### src/rtl/fetch_prefetch_queue_if.sv
// Fetch-stage bundle: redirect/stall control from decode, the instruction
// memory request/response pair, and the head-of-queue result.
interface fetch_prefetch_queue_if #(
    parameter int PC_WIDTH    = 16,
    parameter int INSTR_WIDTH = 32,
    parameter int DEPTH       = 4
);
    localparam int CNT_W = $clog2(DEPTH) + 1;

    logic                   pc_chg;
    logic [PC_WIDTH-1:0]    pc_in;
    logic                   stall;
    logic                   imem_req;
    logic [PC_WIDTH-1:0]    imem_addr;
    logic [INSTR_WIDTH-1:0] imem_data;
    logic [INSTR_WIDTH-1:0] instr;
    logic [PC_WIDTH-1:0]    pc_out;
    logic                   instr_valid;
    logic [CNT_W-1:0]       q_count;

    modport master (
        input  pc_chg, pc_in, stall, imem_data,
        output imem_req, imem_addr, instr, pc_out, instr_valid, q_count
    );

    modport slave (
        output pc_chg, pc_in, stall, imem_data,
        input  imem_req, imem_addr, instr, pc_out, instr_valid, q_count
    );
endinterface

### src/rtl/fetch_prefetch_queue.sv
// Sequential instruction fetch with a DEPTH-entry prefetch queue; a redirect
// flushes queued and in-flight work and restarts fetch at the new PC.
module fetch_prefetch_queue #(
    parameter int PC_WIDTH    = 16,
    parameter int INSTR_WIDTH = 32,
    parameter int DEPTH       = 4,
    parameter int PC_STEP     = 1,
    parameter int RESET_PC    = 0
) (
    input  logic                   clk_in,
    input  logic                   RST,
    fetch_prefetch_queue_if.master fq
);
    localparam int PTR_W = $clog2(DEPTH);
    localparam int CNT_W = $clog2(DEPTH) + 1;
    localparam logic [PC_WIDTH-1:0] STEP_V  = PC_WIDTH'(PC_STEP);
    localparam logic [PC_WIDTH-1:0] RESET_V = PC_WIDTH'(RESET_PC);
    localparam logic [CNT_W-1:0]    DEPTH_C = CNT_W'(DEPTH);

    logic [PC_WIDTH-1:0]    fpc_p0;
    logic                   vld_p1;
    logic [PC_WIDTH-1:0]    pc_p1;
    logic                   flush_pend;
    logic [INSTR_WIDTH-1:0] q_instr [DEPTH];
    logic [PC_WIDTH-1:0]    q_pc    [DEPTH];
    logic [PTR_W-1:0]       rd_ptr;
    logic [PTR_W-1:0]       wr_ptr;
    logic [CNT_W-1:0]       count;
    logic [CNT_W-1:0]       occ;
    logic                   issue;
    logic                   push;
    logic                   pop;
    logic                   not_empty;

    function automatic logic [PC_WIDTH-1:0] next_pc(input logic [PC_WIDTH-1:0] pc);
        return pc + STEP_V;
    endfunction

    // Queue slots plus the outstanding request can never exceed DEPTH, so a
    // response always has a free slot when it lands.
    assign occ       = count + CNT_W'(vld_p1);
    assign issue     = RST && !fq.pc_chg && (occ < DEPTH_C);
    assign push      = vld_p1 && !flush_pend;
    assign not_empty = (count != '0);
    assign pop       = not_empty && !fq.stall;

    assign fq.imem_req    = issue;
    assign fq.imem_addr   = fpc_p0;
    assign fq.instr_valid = not_empty;
    assign fq.instr       = not_empty ? q_instr[rd_ptr] : '0;
    assign fq.pc_out      = not_empty ? q_pc[rd_ptr] : '0;
    assign fq.q_count     = count;

    // Stage p0 -> p1: request issue, response capture and queue bookkeeping
    always_ff @(posedge clk_in or negedge RST) begin
        if (!RST) begin
            fpc_p0     <= RESET_V;
            vld_p1     <= 1'b0;
            flush_pend <= 1'b0;
            rd_ptr     <= '0;
            wr_ptr     <= '0;
            count      <= '0;
        end else if (fq.pc_chg) begin
            fpc_p0     <= fq.pc_in;
            vld_p1     <= 1'b0;
            flush_pend <= vld_p1;
            rd_ptr     <= '0;
            wr_ptr     <= '0;
            count      <= '0;
        end else begin
            vld_p1     <= issue;
            flush_pend <= 1'b0;
            if (issue) fpc_p0 <= next_pc(fpc_p0);
            if (push)  wr_ptr <= wr_ptr + PTR_W'(1);
            if (pop)   rd_ptr <= rd_ptr + PTR_W'(1);
            if (push && !pop)      count <= count + CNT_W'(1);
            else if (!push && pop) count <= count - CNT_W'(1);
        end
    end

    always_ff @(posedge clk_in) begin
        if (issue) pc_p1 <= fpc_p0;
        if (push && !fq.pc_chg) begin
            q_instr[wr_ptr] <= fq.imem_data;
            q_pc[wr_ptr]    <= pc_p1;
        end
    end
endmodule

### src/flat_wrapper.sv
// flat-port wrapper written by rule: the top's interface ports become plain ports
module fetch_prefetch_queue_flat 
#(
    parameter int PC_WIDTH    = 16,
    parameter int INSTR_WIDTH = 32,
    parameter int DEPTH       = 4,
    parameter int PC_STEP     = 1,
    parameter int RESET_PC    = 0
)
  (clk_in, RST, fq_pc_chg, fq_pc_in, fq_stall, fq_imem_data, fq_imem_req, fq_imem_addr, fq_instr, fq_pc_out, fq_instr_valid, fq_q_count);
  fetch_prefetch_queue_if #(.PC_WIDTH(PC_WIDTH), .INSTR_WIDTH(INSTR_WIDTH), .DEPTH(DEPTH)) fq_i ();
  input  logic clk_in;
  input  logic RST;
  input wire logic [$bits(fq_i.pc_chg)-1:0] fq_pc_chg;
  input wire logic [$bits(fq_i.pc_in)-1:0] fq_pc_in;
  input wire logic [$bits(fq_i.stall)-1:0] fq_stall;
  input wire logic [$bits(fq_i.imem_data)-1:0] fq_imem_data;
  output wire logic [$bits(fq_i.imem_req)-1:0] fq_imem_req;
  output wire logic [$bits(fq_i.imem_addr)-1:0] fq_imem_addr;
  output wire logic [$bits(fq_i.instr)-1:0] fq_instr;
  output wire logic [$bits(fq_i.pc_out)-1:0] fq_pc_out;
  output wire logic [$bits(fq_i.instr_valid)-1:0] fq_instr_valid;
  output wire logic [$bits(fq_i.q_count)-1:0] fq_q_count;
  assign fq_i.pc_chg = fq_pc_chg;
  assign fq_i.pc_in = fq_pc_in;
  assign fq_i.stall = fq_stall;
  assign fq_i.imem_data = fq_imem_data;
  assign fq_imem_req = fq_i.imem_req;
  assign fq_imem_addr = fq_i.imem_addr;
  assign fq_instr = fq_i.instr;
  assign fq_pc_out = fq_i.pc_out;
  assign fq_instr_valid = fq_i.instr_valid;
  assign fq_q_count = fq_i.q_count;
  fetch_prefetch_queue #(.PC_WIDTH(PC_WIDTH), .INSTR_WIDTH(INSTR_WIDTH), .DEPTH(DEPTH), .PC_STEP(PC_STEP), .RESET_PC(RESET_PC)) u_core (.clk_in(clk_in), .RST(RST), .fq(fq_i));
endmodule
### config.mk
export PLATFORM = ihp-sg13g2
export DESIGN_NAME = fetch_prefetch_queue_flat
export DESIGN_NICKNAME = d
export VERILOG_FILES = /design/src/rtl/fetch_prefetch_queue_if.sv /design/src/rtl/fetch_prefetch_queue.sv /design/src/flat_wrapper.sv
export SDC_FILE = /design/constraint.sdc
export NUM_CORES = 1
export LEC_CHECK = 0
export ABC_AREA = 1
export BUFFER_PORTS_ARGS = -buffer_cell sg13g2_buf_2
export CORE_MARGIN = 35
export CORE_UTILIZATION = 53
export DETAILED_ROUTE_END_ITERATION = 6
export PLACE_DENSITY = 0.82
export SLEW_MARGIN = 20
export SYNTH_ARGS = -nofsm -noshare
export SYNTH_HDL_FRONTEND = slang
export SYNTH_SLANG_ARGS = --single-unit
### constraint.sdc
create_clock -name clk_in -period 1.4 [get_ports clk_in]
set_input_delay 0.21 -clock clk_in [delete_from_list [all_inputs] [get_ports clk_in]]
set_output_delay 0.21 -clock clk_in [all_outputs]
set_load 0.05 [all_outputs]
### Word-level counts from Yosys, hierarchy flattened

Memories as Yosys holds them, arrays and structs flattened.
Index checks and enable logic that the tools add are counted.

* memories kept: 2
* register bits after elaboration: 41
* bits of input ports: 52
* output and inout port bits: 69
* bits in writable memories: 192
* word-level logic and storage cells: 48

Memory list
* u_core.q_instr: words 4, width 32, rd ports 1, clocked after Yosys merged registers in 0, write ports 1, RTL line fetch_prefetch_queue.sv:24 `logic [INSTR_WIDTH-1:0] q_instr [DEPTH];`
* u_core.q_pc: words 4, width 16, rd ports 1, clocked after Yosys merged registers in 0, write ports 1, RTL line fetch_prefetch_queue.sv:25 `logic [PC_WIDTH-1:0] q_pc [DEPTH];`

* reductions and logical operators: 17
* $add $sub $neg: 6
* muxes and demuxes: 15
* magnitude comparators: 1

Operators by type and width (count)
* 16-bit two-way mux: 3
* 32-bit two-way mux: 1
* 16-bit by 1-bit adder with 16-bit output, second input constant: 1
* 3-bit two-way mux: 3
* 2-bit two-way mux: 4
* 1-bit logical AND: 7
* 2-bit nonzero test: 3
* 3-bit nonzero test: 2
* 1-bit logical NOT: 5
* 2-bit by 1-bit adder with 2-bit output, second input constant: 2
* 1-bit two-way mux: 4
* 3-bit by 1-bit adder with 3-bit output: 1
* 3-bit by 1-bit adder with 3-bit output, second input constant: 1
* 3-bit < comparator, second input constant: 1
* 3-bit by 1-bit subtractor with 3-bit output, second input constant: 1

### Logic depth before layout (Yosys ltp)

Gate-level depths: netlist of the first run.

* depth in word-level cells: 7
* mapped depth: 11
* mapped depth without buffers: 10

### Least setup slack after synthesis of the first run

No wires, ideal clock.

* kind: flip-flop to flip-flop
* start: register u_core.fpc_p0[2] (netlist: u_core.fq.imem_addr[2])
* end: register u_core.fpc_p0[15] (netlist: u_core.fq.imem_addr[15])
* cell stages (with the launch flop): 12
* setup slack: -0.218 ns
* data arrival time: 1.499 ns
* clock period less this slack: 1.618 ns
* library setup time: 0.119 ns
* required time: 1.281 ns
* path buffers: 1
* path through: dfrbpq_1 > inv_1 > nor3_2 > nand4_1 > buf_4 > nor3_2 > nand4_1 > nor3_2 > nand2_2 > nand2_1 > nand3_1 > nand2_1

* longest elaborated chain between the ends: 3

RTL lines
* start: declaration: RTL line fetch_prefetch_queue.sv:20 `logic [PC_WIDTH-1:0] fpc_p0;`
* start signal: assignment: RTL line fetch_prefetch_queue.sv:64 `fpc_p0 <= fq.pc_in;`
* start signal: assignment: RTL line fetch_prefetch_queue.sv:73 `if (issue) fpc_p0 <= next_pc(fpc_p0);`
* 16-bit by 1-bit adder with 16-bit output: RTL line fetch_prefetch_queue.sv:36 `return pc + STEP_V;`
* 16-bit two-way mux: RTL line fetch_prefetch_queue.sv:73
* 16-bit two-way mux: RTL line fetch_prefetch_queue.sv:63 `end else if (fq.pc_chg) begin`

No other way between the ends. The select of a mux whose other input is x is not followed.
A chain may end at the register's enable or synchronous reset.

### Worst setup path after layout of the first run

* start: register u_core.rd_ptr[0]
* end: output fq_pc_out[1]

* longest elaborated chain between the ends: 2

RTL lines
* start: declaration: RTL line fetch_prefetch_queue.sv:26 `logic [PTR_W-1:0] rd_ptr;`
* start signal: assignment: RTL line fetch_prefetch_queue.sv:75 `if (pop) rd_ptr <= rd_ptr + PTR_W'(1);`
* memory read 4 x 16 bit
* 16-bit two-way mux: RTL line fetch_prefetch_queue.sv:51 `assign fq.pc_out = not_empty ? q_pc[rd_ptr] : '0;`
* end: declaration: RTL line flat_wrapper.sv:21 `output wire logic [$bits(fq_i.pc_out)-1:0] fq_pc_out;`

No other way between the ends.

==> results of run 1 <==
## power by group
group | switching, W | total [W] | internal, W
sequential | 0.000513 | 0.0115 | 0.0110
clock | 0.00194 | 0.00583 | 0.00389
combinational | 0.00334 | 0.00620 | 0.00286
## layer usage
metal	track usage, %	wire (um)	up-vias
Metal4	0.0553	1460	0
Metal2	19.4	23500	4403
Metal5	0	0	-
Metal3	12.1	18100	235
Metal1	-	-	5106
## flip-flops by register name (all words and copies together), names as in the netlist
register             cells
u_core.rd_ptr            2
u_core.q_pc             64
u_core.flush_pend        1
u_core.fq.imem_addr     16
u_core.vld_p1            1
u_core.pc_p1            16
u_core.fq.q_count        3
u_core.wr_ptr            2
u_core.q_instr         128
## Yosys cell counts
cell,n
nand2b_1,99
nand3_1,68
and3_1,1
nor2_1,17
nor3_2,3
nand4_1,2
buf_4,2
xnor2_1,3
a21o_1,2
nand2_1,237
nand2_2,2
tiehi,1
nand3b_1,1
o21ai_1,265
inv_1,125
a21oi_1,104
a22oi_1,11
nor2b_1,1
buf_1,91
nor3_1,5
nor4_1,1
dfrbpq_1,233
## cell families after synthesis
group	count (synthesis)	synth area share, %
other	1	0.0365
AO/OA/AOI/OAI	382	17.6
buffers and inverters	218	6.89
flip-flops	233	57.4
XOR/XNOR	3	0.219
AND/OR/NAND/NOR	437	17.8
## worst max path at each step
stage,depth (start not counted),end,from
3_3_place_gp,8,fq_instr[10],u_core.rd_ptr[0]
4_1_cts,6,fq_instr[22],u_core.rd_ptr[0]
5_1_grt,8,fq_instr[7],u_core.rd_ptr[0]
3_5_place_dp,7,fq_instr[26],u_core.rd_ptr[1]
6_report,7,fq_pc_out[1],u_core.rd_ptr[0]
2_1_floorplan,11,u_core.fq.imem_addr[15],u_core.fq.imem_addr[1]
## stage by stage
stage | total power, W | cells | setup slack (ns) | util, % | instance area [um2]
after floorplan | 0.0146 | 1481 | -0.123 | - | 21500
after CTS | 0.0231 | 1721 | -0.0485 | 72.6 | 26500
after global placement | 0.0160 | 1674 | 0.0484 | 64.4 | 23500
after global routing | 0.0244 | 1748 | -0.120 | 75.1 | 27500
after detailed placement | 0.0161 | 1675 | -0.201 | 64.4 | 23500
final | 0.0235 | 1748 | -0.0183 | 75.1 | 27500
## repair_timing
action | in CTS | in global routing
pin swaps | 17 | 53
endpoints found under the setup margin | 49 | 189
gates resized for setup | 198 | 85
setup buffers | 3 | 28
## layout make-up
type / instances / area [um2]
tie: 208 / 1510
sequential: 233 / 11400
clock buffer: 42 / 1710
inverter: 125 / 708
timing repair buffer: 317 / 4600
multi-input combinational: 822 / 7510
clock inverter: 1 / 5.44
fill: 1502 / 9090
==> results.md, run 1 <==
- Ranked by total cell area, the synthesized netlist is headed by dfrbpq_1, o21ai_1, nand2_1.
- In this run the critical register-to-register path is captured at u_core.fq.imem_addr[15].
- The number of global-route vias before repair is 9741.
- In the routed layout, each cell is associated on average with a via count of 5.57.
- 121 I/O pins were placed.
- Dividing the final minimum period by the clock period gives 101%.
- The worst hold path terminates at u_core.fq.imem_addr[0].
- The reg2reg setup slack is 0 ns.
- The number of port buffers is 120.
- The post-route antenna net violation count is 0.
- For the pin with the worst max-slew slack, the measured transition is 0.336 ns.
- 0 antenna diodes ended up in the layout.
- The run finished, with violations left.
- The area of the core is 0.0366 mm2.
- The number of pins exceeding their max-slew limit in the final report is 0.
- Traced cell by cell, the critical path runs through inv_4 -> buf_16 -> buf_16 -> buf_8 -> o21ai_1 -> a21oi_2 -> buf_8.
- The static leakage is 810 nW.
- The worst setup path is captured at an output pin.
- After synthesis the netlist holds a flip-flop and latch count of 233.
- The final number of hold-violating endpoints is 0.
- The biggest area contributor in the post-synthesis netlist is dfrbpq_1.
- The number of antenna violations at the first check in global routing was 0.
- The initial cell density of the core is 54.3%.
- The achievable clock frequency is 705 MHz.
- After synthesis, the netlist uses 22 different library cells.
- The detailed-route wire length is 43100 um.
- The startpoint identified for the worst hold timing path is fq_pc_in[0].
- The post-synthesis instance area is 0.0199 mm2.
- The number of tapcells is 0.
- In this run the core area contains 50 standard-cell rows.
- In the post-route analysis, the smallest setup slack over all paths is -0.0183 ns.
- The path category of the worst min-delay check is primary input to register.
- The gate count of the mapped netlist is 1274.
- The required time at the endpoint of the critical path is 1.19 ns.
- The number of design rule violations left after detail routing is 0.
- Setup repair after global routing could not meet its margin everywhere.
- The worst slew margin relative to its limit is 86.6%.
- In this run the worst path has a maximum fanout of 8.
- The most frequent standard cell in the layout excluding fill and tap cells is o21ai_1.
- On the final layout, the worst clock skew is 0.00405 ns.
- The share of synthesized area occupied by flip-flops and latches is 57.4%.
- The max-fanout violation count is 0.
- The placer's final routability congestion estimate is 0.519.
- Max-cap violations in this run came to 0.
- After legalization and detailed placement, the total HPWL measured 31300 um.
- The cell area power density is 856 mW/mm2.
- After clock tree synthesis, the clock-pin slew on the worst setup and hold paths is 0.02 ns.
- The area growth from synthesis to layout is 38.3%.
- The iteration count of the initial detailed-routing pass is 5.
- No sink is reached through more buffers than the 3 on the longest clock path.
- The type of origin of the critical path is a register.
- The critical path class is register to output pin.
- Global routing used 7.71% of the available tracks.
- The slowest cell on the critical path is dfrbpq_2.
- The path depth of the worst reg2reg path is 10.
- The number of buffers and inverters on the critical path is 5.
- Setup violations remaining at the end of the flow were counted as 6.
- Dividing the detail-routed wire length by the instance count gives 24.6 um.
- The share of final-layout standard cells stronger than drive strength 1 is 20.5%.
- The first global-routing pass estimated 64800 um of wire.
- The tightest hold path in the finished design has a slack of 0.125 ns.
- The total vias in the final route is 9744.
- After routing, the total negative slack on setup checks comes to -0.0406 ns.
- The residual overflow from global routing is 0.
- For this run, the slowest stage of the critical path takes 0.22 ns.
- The shortest clock period the worst path allows after layout is 1.42 ns.
- Counting instances, the worst hold path has a depth of 2.
- The average instance in the mapped netlist occupies 15.6 um2.
- The total of hold buffers inserted after clock tree synthesis is 0.
- The maximum number of pins on one net before global-route repair is 9.
- The die covers 0.0695 mm2.
- The TritonCTS sink count is 233.
- The library cells used most frequently in the layout, excluding fill and tap cells, are o21ai_1, nand2_1, dfrbpq_1.
- The H-tree generated during clock tree synthesis spans 3 levels.
- The area fraction of the dominant cell type after synthesis is 57.4%.
- The startpoint identified for the worst register-to-register timing path is u_core.fq.imem_addr[1].
- The height of the die is 264 um.
- TritonCTS built the clock tree.
- The kind of cell adding the most delay to the critical path is buffers and inverters.
- The root buffer cell is buf_8.
- The clock latency on the worst-skew pair is 0.29 ns.
- The worst path arrival time is 1.21 ns.
- The net count of the finished layout is 1798.
- The maximum ir drop on the vdd rail is 34.4 mV.
- The number of buffers created by CTS is 39.
- The final reports fail on negative setup slack.
- The die boundary width is 264 um.
- After the first detailed-routing iteration, the DRC count stood at 560.
- The number of warnings printed during yosys synthesis is 1.
(Power assumes the default switching activity.)
==> inputs of run 2 (changes only) <==
RECOVER_POWER = 100   (was unset)
==> run 2 against run 1 <==
Effect of this change: the flow still finishes with violations (negative setup slack); die area unchanged; critical path depth did not move; total power down 0.15%; register-to-register slack about the same; clock skew decreased by 0.0010 ns.
==> results.md, run 2 (synthesized netlist as in run 1, its figures left out) <==
- The slowest cell on the critical path is dfrbpq_2 (unchanged).
- The cell area power density is 857 mW/mm2 (was 856 mW/mm2).
- Leading cell types in the layout, fill and taps excluded: o21ai_1, nand2_1, dfrbpq_1 (unchanged).
- The TritonCTS sink count is 233 (unchanged).
- The register containing the most flip-flops in the final layout is u_core.q_instr (unchanged).
- The number of port buffers is 120 (unchanged).
- The shortest clock period the worst path allows after layout is 1.42 ns (about the same).
- The average wire per cell in the routed design is 24.6 um (about the same).
- The type of origin of the critical path was a register (unchanged).
- The maximum ir drop on the vdd rail came to 34.5 mV (was 34.4 mV).
- The ratio of final minimum period to clock period is 101% (about the same).
- The number of max-cap violations is 0 (unchanged).
- The final number of hold-violating endpoints is 0 (unchanged).
- The maximum fanout along the worst path came to 8 (unchanged).
- The worst setup timing slack at the placement stage is -0.201 ns (unchanged).
- The post-route antenna net violation count came to 0 (unchanged).
- The clock tree skew after final layout is 0.00303 ns (was 0.00405 ns).
- The path category of the worst min-delay check is primary input to register (unchanged).
- The via density per instance is 5.60 (was 5.57).
- The delay of the slowest cell on the worst path is 0.22 ns (about the same).
- The number of global-route vias before repair came to 9741 (unchanged).
- The detailed-route wire length was 43100 um (about the same).
- The achievable clock frequency came to 704 MHz (was 705 MHz).
- The residual overflow from global routing is 0 (unchanged).
- The final cell count without fillers was 1748 (unchanged).
- The HPWL after detailed placement is 31300 um (unchanged).
- The instance area at placement is 0.0235 mm2 (unchanged).
- The static leakage is 808 nW (was 810 nW).
- The total setup violations reported at the end of the flow came to 7 (was 6).
- Registers with the most flip-flops: u_core.q_instr: 128 flops, u_core.q_pc: 64 flops (unchanged).
- Cell-by-cell listing of the critical path: inv_4 -> buf_16 -> buf_16 -> buf_8 -> o21ai_1 -> a21oi_2 -> buf_8 (unchanged).
- The number of logic stages on the critical path including buffering came to 7 (unchanged).
- The number of fill cells is 1531 (was 1502).
- The height of the die is 264 um (unchanged).
- The launching instance or port of the critical path is u_core.rd_ptr[0] (unchanged).
- The floorplan row count is 50 (unchanged).
- The number of antenna repair diodes is 0 (unchanged).
- The number of tapcells is 0 (unchanged).
- The critical register-to-register path endpoint is u_core.fq.imem_addr[15] (unchanged).
- The worst path arrival time is 1.21 ns (about the same).
- The die area was 0.0695 mm2 (unchanged).
- The maximum level of the CTS H-tree is 3 (unchanged).
- The root buffer cell was buf_8 (unchanged).
- The global-route wire length before repair is 64800 um (unchanged).
- The path depth of the worst reg2reg path is 10 (unchanged).
- The placed cell count is 1675 (unchanged).
- The reg2reg setup slack was -0.01 ns (was 0 ns).
- The final critical-path setup slack is -0.0196 ns (was -0.0183 ns).
- The actual transition at the worst max-transition pin was 0.328 ns (was 0.336 ns).
- The iteration count of the initial detailed-routing pass is 5 (unchanged).
- The maximum root-to-sink buffer count was 3 (unchanged).
- Result of the run: finished with violations (unchanged).
- The number of pins exceeding their max-slew limit in the final report was 0 (unchanged).
- The TritonCTS clock tree is done (unchanged).
- The placer's final routability congestion estimate came to 0.519 (unchanged).
- The number of antenna violations at the first check in global routing came to 0 (unchanged).
- The clock-pin slew reported for the worst setup and hold paths after clock tree synthesis is 0.02 ns (about the same).
- The number of flip-flops in the largest register is 128 (unchanged).
- The worst slew margin relative to its limit is 86.9% (was 86.6%).
- The Metal3 capacity usage during global routing is 12.1% (unchanged).
- The most frequent standard cell in the layout excluding fill and tap cells was o21ai_1 (unchanged).
- The beginning of the worst register-to-register path is u_core.fq.imem_addr[1] (unchanged).
- The starting DRC count in detailed routing was 515 (was 560).
- The area of the core was 0.0366 mm2 (unchanged).
- The share of final-layout standard cells stronger than drive strength 1 is 18.8% (was 20.5%).
- The max-fanout violation count is 0 (unchanged).
- The clock latency on the worst-skew pair is 0.29 ns (about the same).
- The number of buffers created by CTS was 39 (unchanged).
- Violations in the final reports: negative setup slack (unchanged).
- The global routing Metal4 resource utilization is 0.0553% (unchanged).
- The number of nets in the finished design is 1798 (unchanged).
- The sort of element at the end of the critical path is an output pin (unchanged).
- The global-route Metal2 utilization came to 19.4% (unchanged).
- The initial cell density of the core was 54.3% (unchanged).
- The I/O pin count is 121 (unchanged).
- The required time at the endpoint of the critical path came to 1.19 ns (about the same).
- The maximum number of pins on one net before global-route repair is 9 (unchanged).
- The final instance area is 0.0274 mm2 (was 0.0275 mm2).
- Setup repair after global routing missed its margin: true (unchanged).
- The die boundary width is 264 um (unchanged).
- The most utilized layer in the global route result is Metal2 (unchanged).
- The critical path class is register to output pin (unchanged).
- The total vias in the final route is 9785 (was 9744).
- The total global routing track utilization is 7.71% (unchanged).
- The number of design rule violations left after detail routing came to 0 (unchanged).
- The utilization after layout is 74.9% (was 75.1%).
- The area growth from synthesis to layout is 37.9% (was 38.3%).
- The total of hold buffers inserted after clock tree synthesis was 0 (unchanged).
- The worst setup path endpoint is fq_pc_out[1] (unchanged).
- The kind of cell adding the most delay to the critical path is buffers and inverters (unchanged).
- The critical path buffer and inverter count is 5 (unchanged).
-- run 2: area by class of cell --
class	instances	area [um2]	share of cell area (%)
clock inverters	1	5.44	0.0199
clock buffers	42	1710	6.24
repair buffers	317	4540	16.6
multi-input cells	822	7500	27.4
flip-flops and latches	233	11400	41.7
tie cells	208	1510	5.51
inverters	125	706	2.58
-- run 2: worst min path at each step --
stage	from	endpoint	cells past startpoint	slack, ns
2_1_floorplan	u_core.vld_p1	u_core.flush_pend	2	0.25
3_3_place_gp	u_core.vld_p1	u_core.flush_pend	2	0.26
3_5_place_dp	u_core.vld_p1	u_core.flush_pend	2	0.27
4_1_cts	fq_pc_in[5]	u_core.fq.imem_addr[5]	3	0.10
5_1_grt	fq_pc_in[5]	u_core.fq.imem_addr[5]	3	0.09
6_report	fq_pc_in[0]	u_core.fq.imem_addr[0]	2	0.12
-- run 2: per-layer routing --
metal / share of wire, % / routed length, um / vias to the layer above
Metal4: 3.2 / 1380 / 4
Metal5: 0.0093 / 4 / -
Metal2: 55 / 23600 / 4443
Metal3: 42 / 18100 / 234
Metal1: - / - / 5104
-- run 2: where the power goes --
group	internal [W]	total, W	switching (W)
registers	0.0110	0.0115	0.000510
clock network	0.00389	0.00583	0.00194
logic	0.00283	0.00617	0.00334
-- run 2: timing repair --
item | in CTS | in global routing
pin swaps | 17 | 53
gates resized for setup | 198 | 85
endpoints found under the setup margin | 49 | 189
gates cloned | 0 | 0
setup buffers | 3 | 28
-- run 2: stage by stage --
step	setup TNS [ns]	total power (W)	hold slack [ns]
4_1_cts	-0.739	0.0231	0.101
5_1_grt	-7.17	0.0244	0.0942
2_1_floorplan	-0.313	0.0146	0.251
6_report	-0.0502	0.0235	0.125
3_3_place_gp	0	0.0160	0.257
3_5_place_dp	-3.20	0.0161	0.267
-- run 2: worst register-to-register path: cells and delay by family, from the launching register on --
family	cells	stage delay (ns)
buffers and inverters	1	0.11
DFF	1	0.19
and+or+nand+nor	9	0.99
==> inputs of run 3 (changes only) <==
==> constraint.sdc (replaced) <==
create_clock -name clk_in -period 1.4 [get_ports clk_in]
set_input_delay 0.28 -clock clk_in [delete_from_list [all_inputs] [get_ports clk_in]]
set_output_delay 0.28 -clock clk_in [all_outputs]
set_load 0.05 [all_outputs]
==> run 3 against run 2 <==
Effect of this change: the run still ends with negative setup slack unresolved; die area did not move; first-iteration DRC count rose by 10%; clock power barely moved; critical path depth rose by 1; register-to-register slack improved by 0.04 ns; sequential share of layout area rose by 0.086 points; design area fell by 0.21%; routed wire length rose by 1.8%; global-route usage rose by 0.42 points; core utilization fell by 0.15 points.
==> results.md, run 3 (synthesized netlist as in run 1, its figures left out) <==
- The path category of the worst min-delay check is primary input to register (unchanged).
- The number of antenna violations at the first check in global routing was 0 (unchanged).
- The number of buffers created by CTS is 39 (unchanged).
- The clock-pin slew reported for the worst setup and hold paths after clock tree synthesis was 0.02 ns (about the same).
- The final critical-path setup slack is -0.0591 ns (was -0.0196 ns).
- The detailed-route wire length is 43900 um (was 43100 um).
- The worst slack on hold paths is 0.198 ns (was 0.125 ns).
- The number of nets in the finished design is 1782 (was 1798).
- The number of max-cap violations is 0 (unchanged).
- Setup repair after global routing missed its margin: true (unchanged).
- The number of global-route vias before repair is 9877 (was 9741).
- The I/O pin count is 121 (unchanged).
- The initial cell density of the core is 54.3% (unchanged).
- The total global routing track utilization was 8.13% (was 7.71%).
- The iteration count of the initial detailed-routing pass is 4 (was 5).
- The instance area at placement is 0.0235 mm2 (about the same).
- The post-route antenna net violation count is 0 (unchanged).
- The maximum ir drop on the vdd rail was 20.2 mV (was 34.5 mV).
- The worst path arrival time is 1.18 ns (was 1.21 ns).
- The average wire per cell in the routed design came to 25.3 um (was 24.6 um).
- The die area is 0.0695 mm2 (unchanged).
- The final number of hold-violating endpoints is 0 (unchanged).
- The max-fanout violation count is 0 (unchanged).
- The number of antenna repair diodes came to 0 (unchanged).
- Cell-by-cell listing of the critical path: inv_4 -> buf_16 -> buf_16 -> buf_16 -> nand2b_1 -> nand3_1 -> a21oi_2 -> buf_8 (was inv_4 -> buf_16 -> buf_16 -> buf_8 -> o21ai_1 -> a21oi_2 -> buf_8).
- The area growth from synthesis to layout is 37.6% (was 37.9%).
- The sort of element at the end of the critical path is an output pin (unchanged).
- The placer's final routability congestion estimate is 0.523 (was 0.519).
- The total vias in the final route is 9970 (was 9785).
- The maximum number of pins on one net before global-route repair is 9 (unchanged).
- The starting DRC count in detailed routing is 569 (was 515).
- The utilization after layout is 74.8% (was 74.9%).
- The actual transition at the worst max-transition pin is 0.271 ns (was 0.328 ns).
- The die boundary width is 264 um (unchanged).
- The final total negative setup slack is -0.734 ns (was -0.0502 ns).
- The total setup violations reported at the end of the flow is 34 (was 7).
- The ratio of final minimum period to clock period was 104% (was 101%).
- The worst slew margin relative to its limit is 89.2% (was 86.9%).
- The floorplan row count is 50 (unchanged).
- The static leakage is 807 nW (was 808 nW).
- The achievable clock frequency came to 685 MHz (was 704 MHz).
- The cell area power density is 860 mW/mm2 (was 857 mW/mm2).
- The critical path class is register to output pin (unchanged).
- The number of tapcells is 0 (unchanged).
- Result of the run: finished with violations (unchanged).
- The slowest cell on the critical path is dfrbpq_2 (unchanged).
- The total of hold buffers inserted after clock tree synthesis is 0 (unchanged).
- The global-route wire length before repair is 67500 um (was 64800 um).
- The number of design rule violations left after detail routing came to 0 (unchanged).
- The number of port buffers is 120 (unchanged).
- The required time at the endpoint of the critical path is 1.12 ns (was 1.19 ns).
- The maximum root-to-sink buffer count is 3 (unchanged).
- Violations in the final reports: negative setup slack (unchanged).
- The area of the core came to 0.0366 mm2 (unchanged).
- The delay of the slowest cell on the worst path is 0.21 ns (was 0.22 ns).
- The TritonCTS clock tree is done (unchanged).
- The number of flip-flops in the largest register is 128 (unchanged).
- The type of origin of the critical path is a register (unchanged).
- The most frequent standard cell in the layout excluding fill and tap cells is o21ai_1 (unchanged).
- The via density per instance came to 5.76 (was 5.60).
- Leading cell types in the layout, fill and taps excluded: o21ai_1, nand2_1, dfrbpq_1 (unchanged).
- The final instance area came to 0.0273 mm2 (was 0.0274 mm2).
- The worst setup timing slack at the placement stage came to -0.00233 ns (was -0.201 ns).
- The number of pins exceeding their max-slew limit in the final report is 0 (unchanged).
- The height of the die is 264 um (unchanged).
- The maximum fanout along the worst path is 8 (unchanged).
- The TritonCTS sink count came to 233 (unchanged).
- The maximum level of the CTS H-tree came to 3 (unchanged).
- Among the stages of the critical path, the cell type that occurs most often is buf_16.
- The register containing the most flip-flops in the final layout is u_core.q_instr (unchanged).
- The clock tree skew after final layout came to 0.00605 ns (was 0.00303 ns).
- The residual overflow from global routing is 0 (unchanged).
- The clock latency on the worst-skew pair is 0.29 ns (about the same).
- Registers with the most flip-flops: u_core.q_instr: 128 flops, u_core.q_pc: 64 flops (unchanged).
- The share of final-layout standard cells stronger than drive strength 1 is 19.7% (was 18.8%).
- The shortest clock period the worst path allows after layout was 1.46 ns (was 1.42 ns).
- The root buffer cell is buf_8 (unchanged).
- The HPWL after detailed placement came to 32100 um (was 31300 um).
run 3: routing by layer:
| metal | part of all wire [%] | vias to the layer above | routed length [um] | track usage (%) |
|---|---|---|---|---|
| Metal2 | 55 | 4540 | 24000 | 21.4 |
| Metal1 | - | 5070 | - | - |
| Metal3 | 41 | 352 | 17800 | 12.0 |
| Metal5 | 0.041 | - | 18 | 0 |
| Metal4 | 4.5 | 8 | 1960 | 0.104 |
run 3: area by class of cell:
cell class	count	area, um2
Clock buffer	42	1710
Clock inverter	1	5.44
Multi-Input combinational cell	822	7540
Sequential cell	233	11400
Timing Repair Buffer	301	4450
Fill cell	1553	9220
Inverter	125	699
Tie cell	208	1510
run 3: per-stage QoR:
stage	power, W	instances
detailed placement	0.0161	1681
global route	0.0243	1732
global placement	0.0160	1680
CTS	0.0234	1731
floorplan	0.0146	1481
finish	0.0235	1732
run 3: worst paths after layout:
check	start	end	slack (ns)	cells past startpoint
worst max-delay path	u_core.rd_ptr[0]	fq_instr[30]	-0.06	8
worst min-delay path	fq_pc_in[2]	u_core.fq.imem_addr[2]	0.20	3
worst max register to register	u_core.vld_p1	u_core.q_instr[2][3]	0.03	9
worst min register to register	u_core.pc_p1[7]	u_core.pc_p1[7]	0.28	2
max in group asynchronous	RST	u_core.fq.imem_addr[11]	0.58	3
min in group asynchronous	RST	u_core.fq.imem_addr[3]	0.30	1
run 3: critical path: cells and delay by family, from the launching register on:
family | cells | cell delay, ns
simple gates | 2 | 0.15
flops | 1 | 0.21
buf+inv | 5 | 0.42
compound gates | 1 | 0.11
run 3: where the power goes:
part,total (W),internal (W),switching [W]
Combinational,0.00615,0.00279,0.00336
Clock,0.00586,0.00389,0.00197
Sequential,0.0115,0.0110,0.000510
run 3: what timing repair did:
item                                    in CTS  in global routing
hold endpoints to repair                     0                  0
gates resized for setup                    269                 34
endpoints found under the setup margin      53                184
setup buffers                                7                  1
pin swaps                                   41                 23
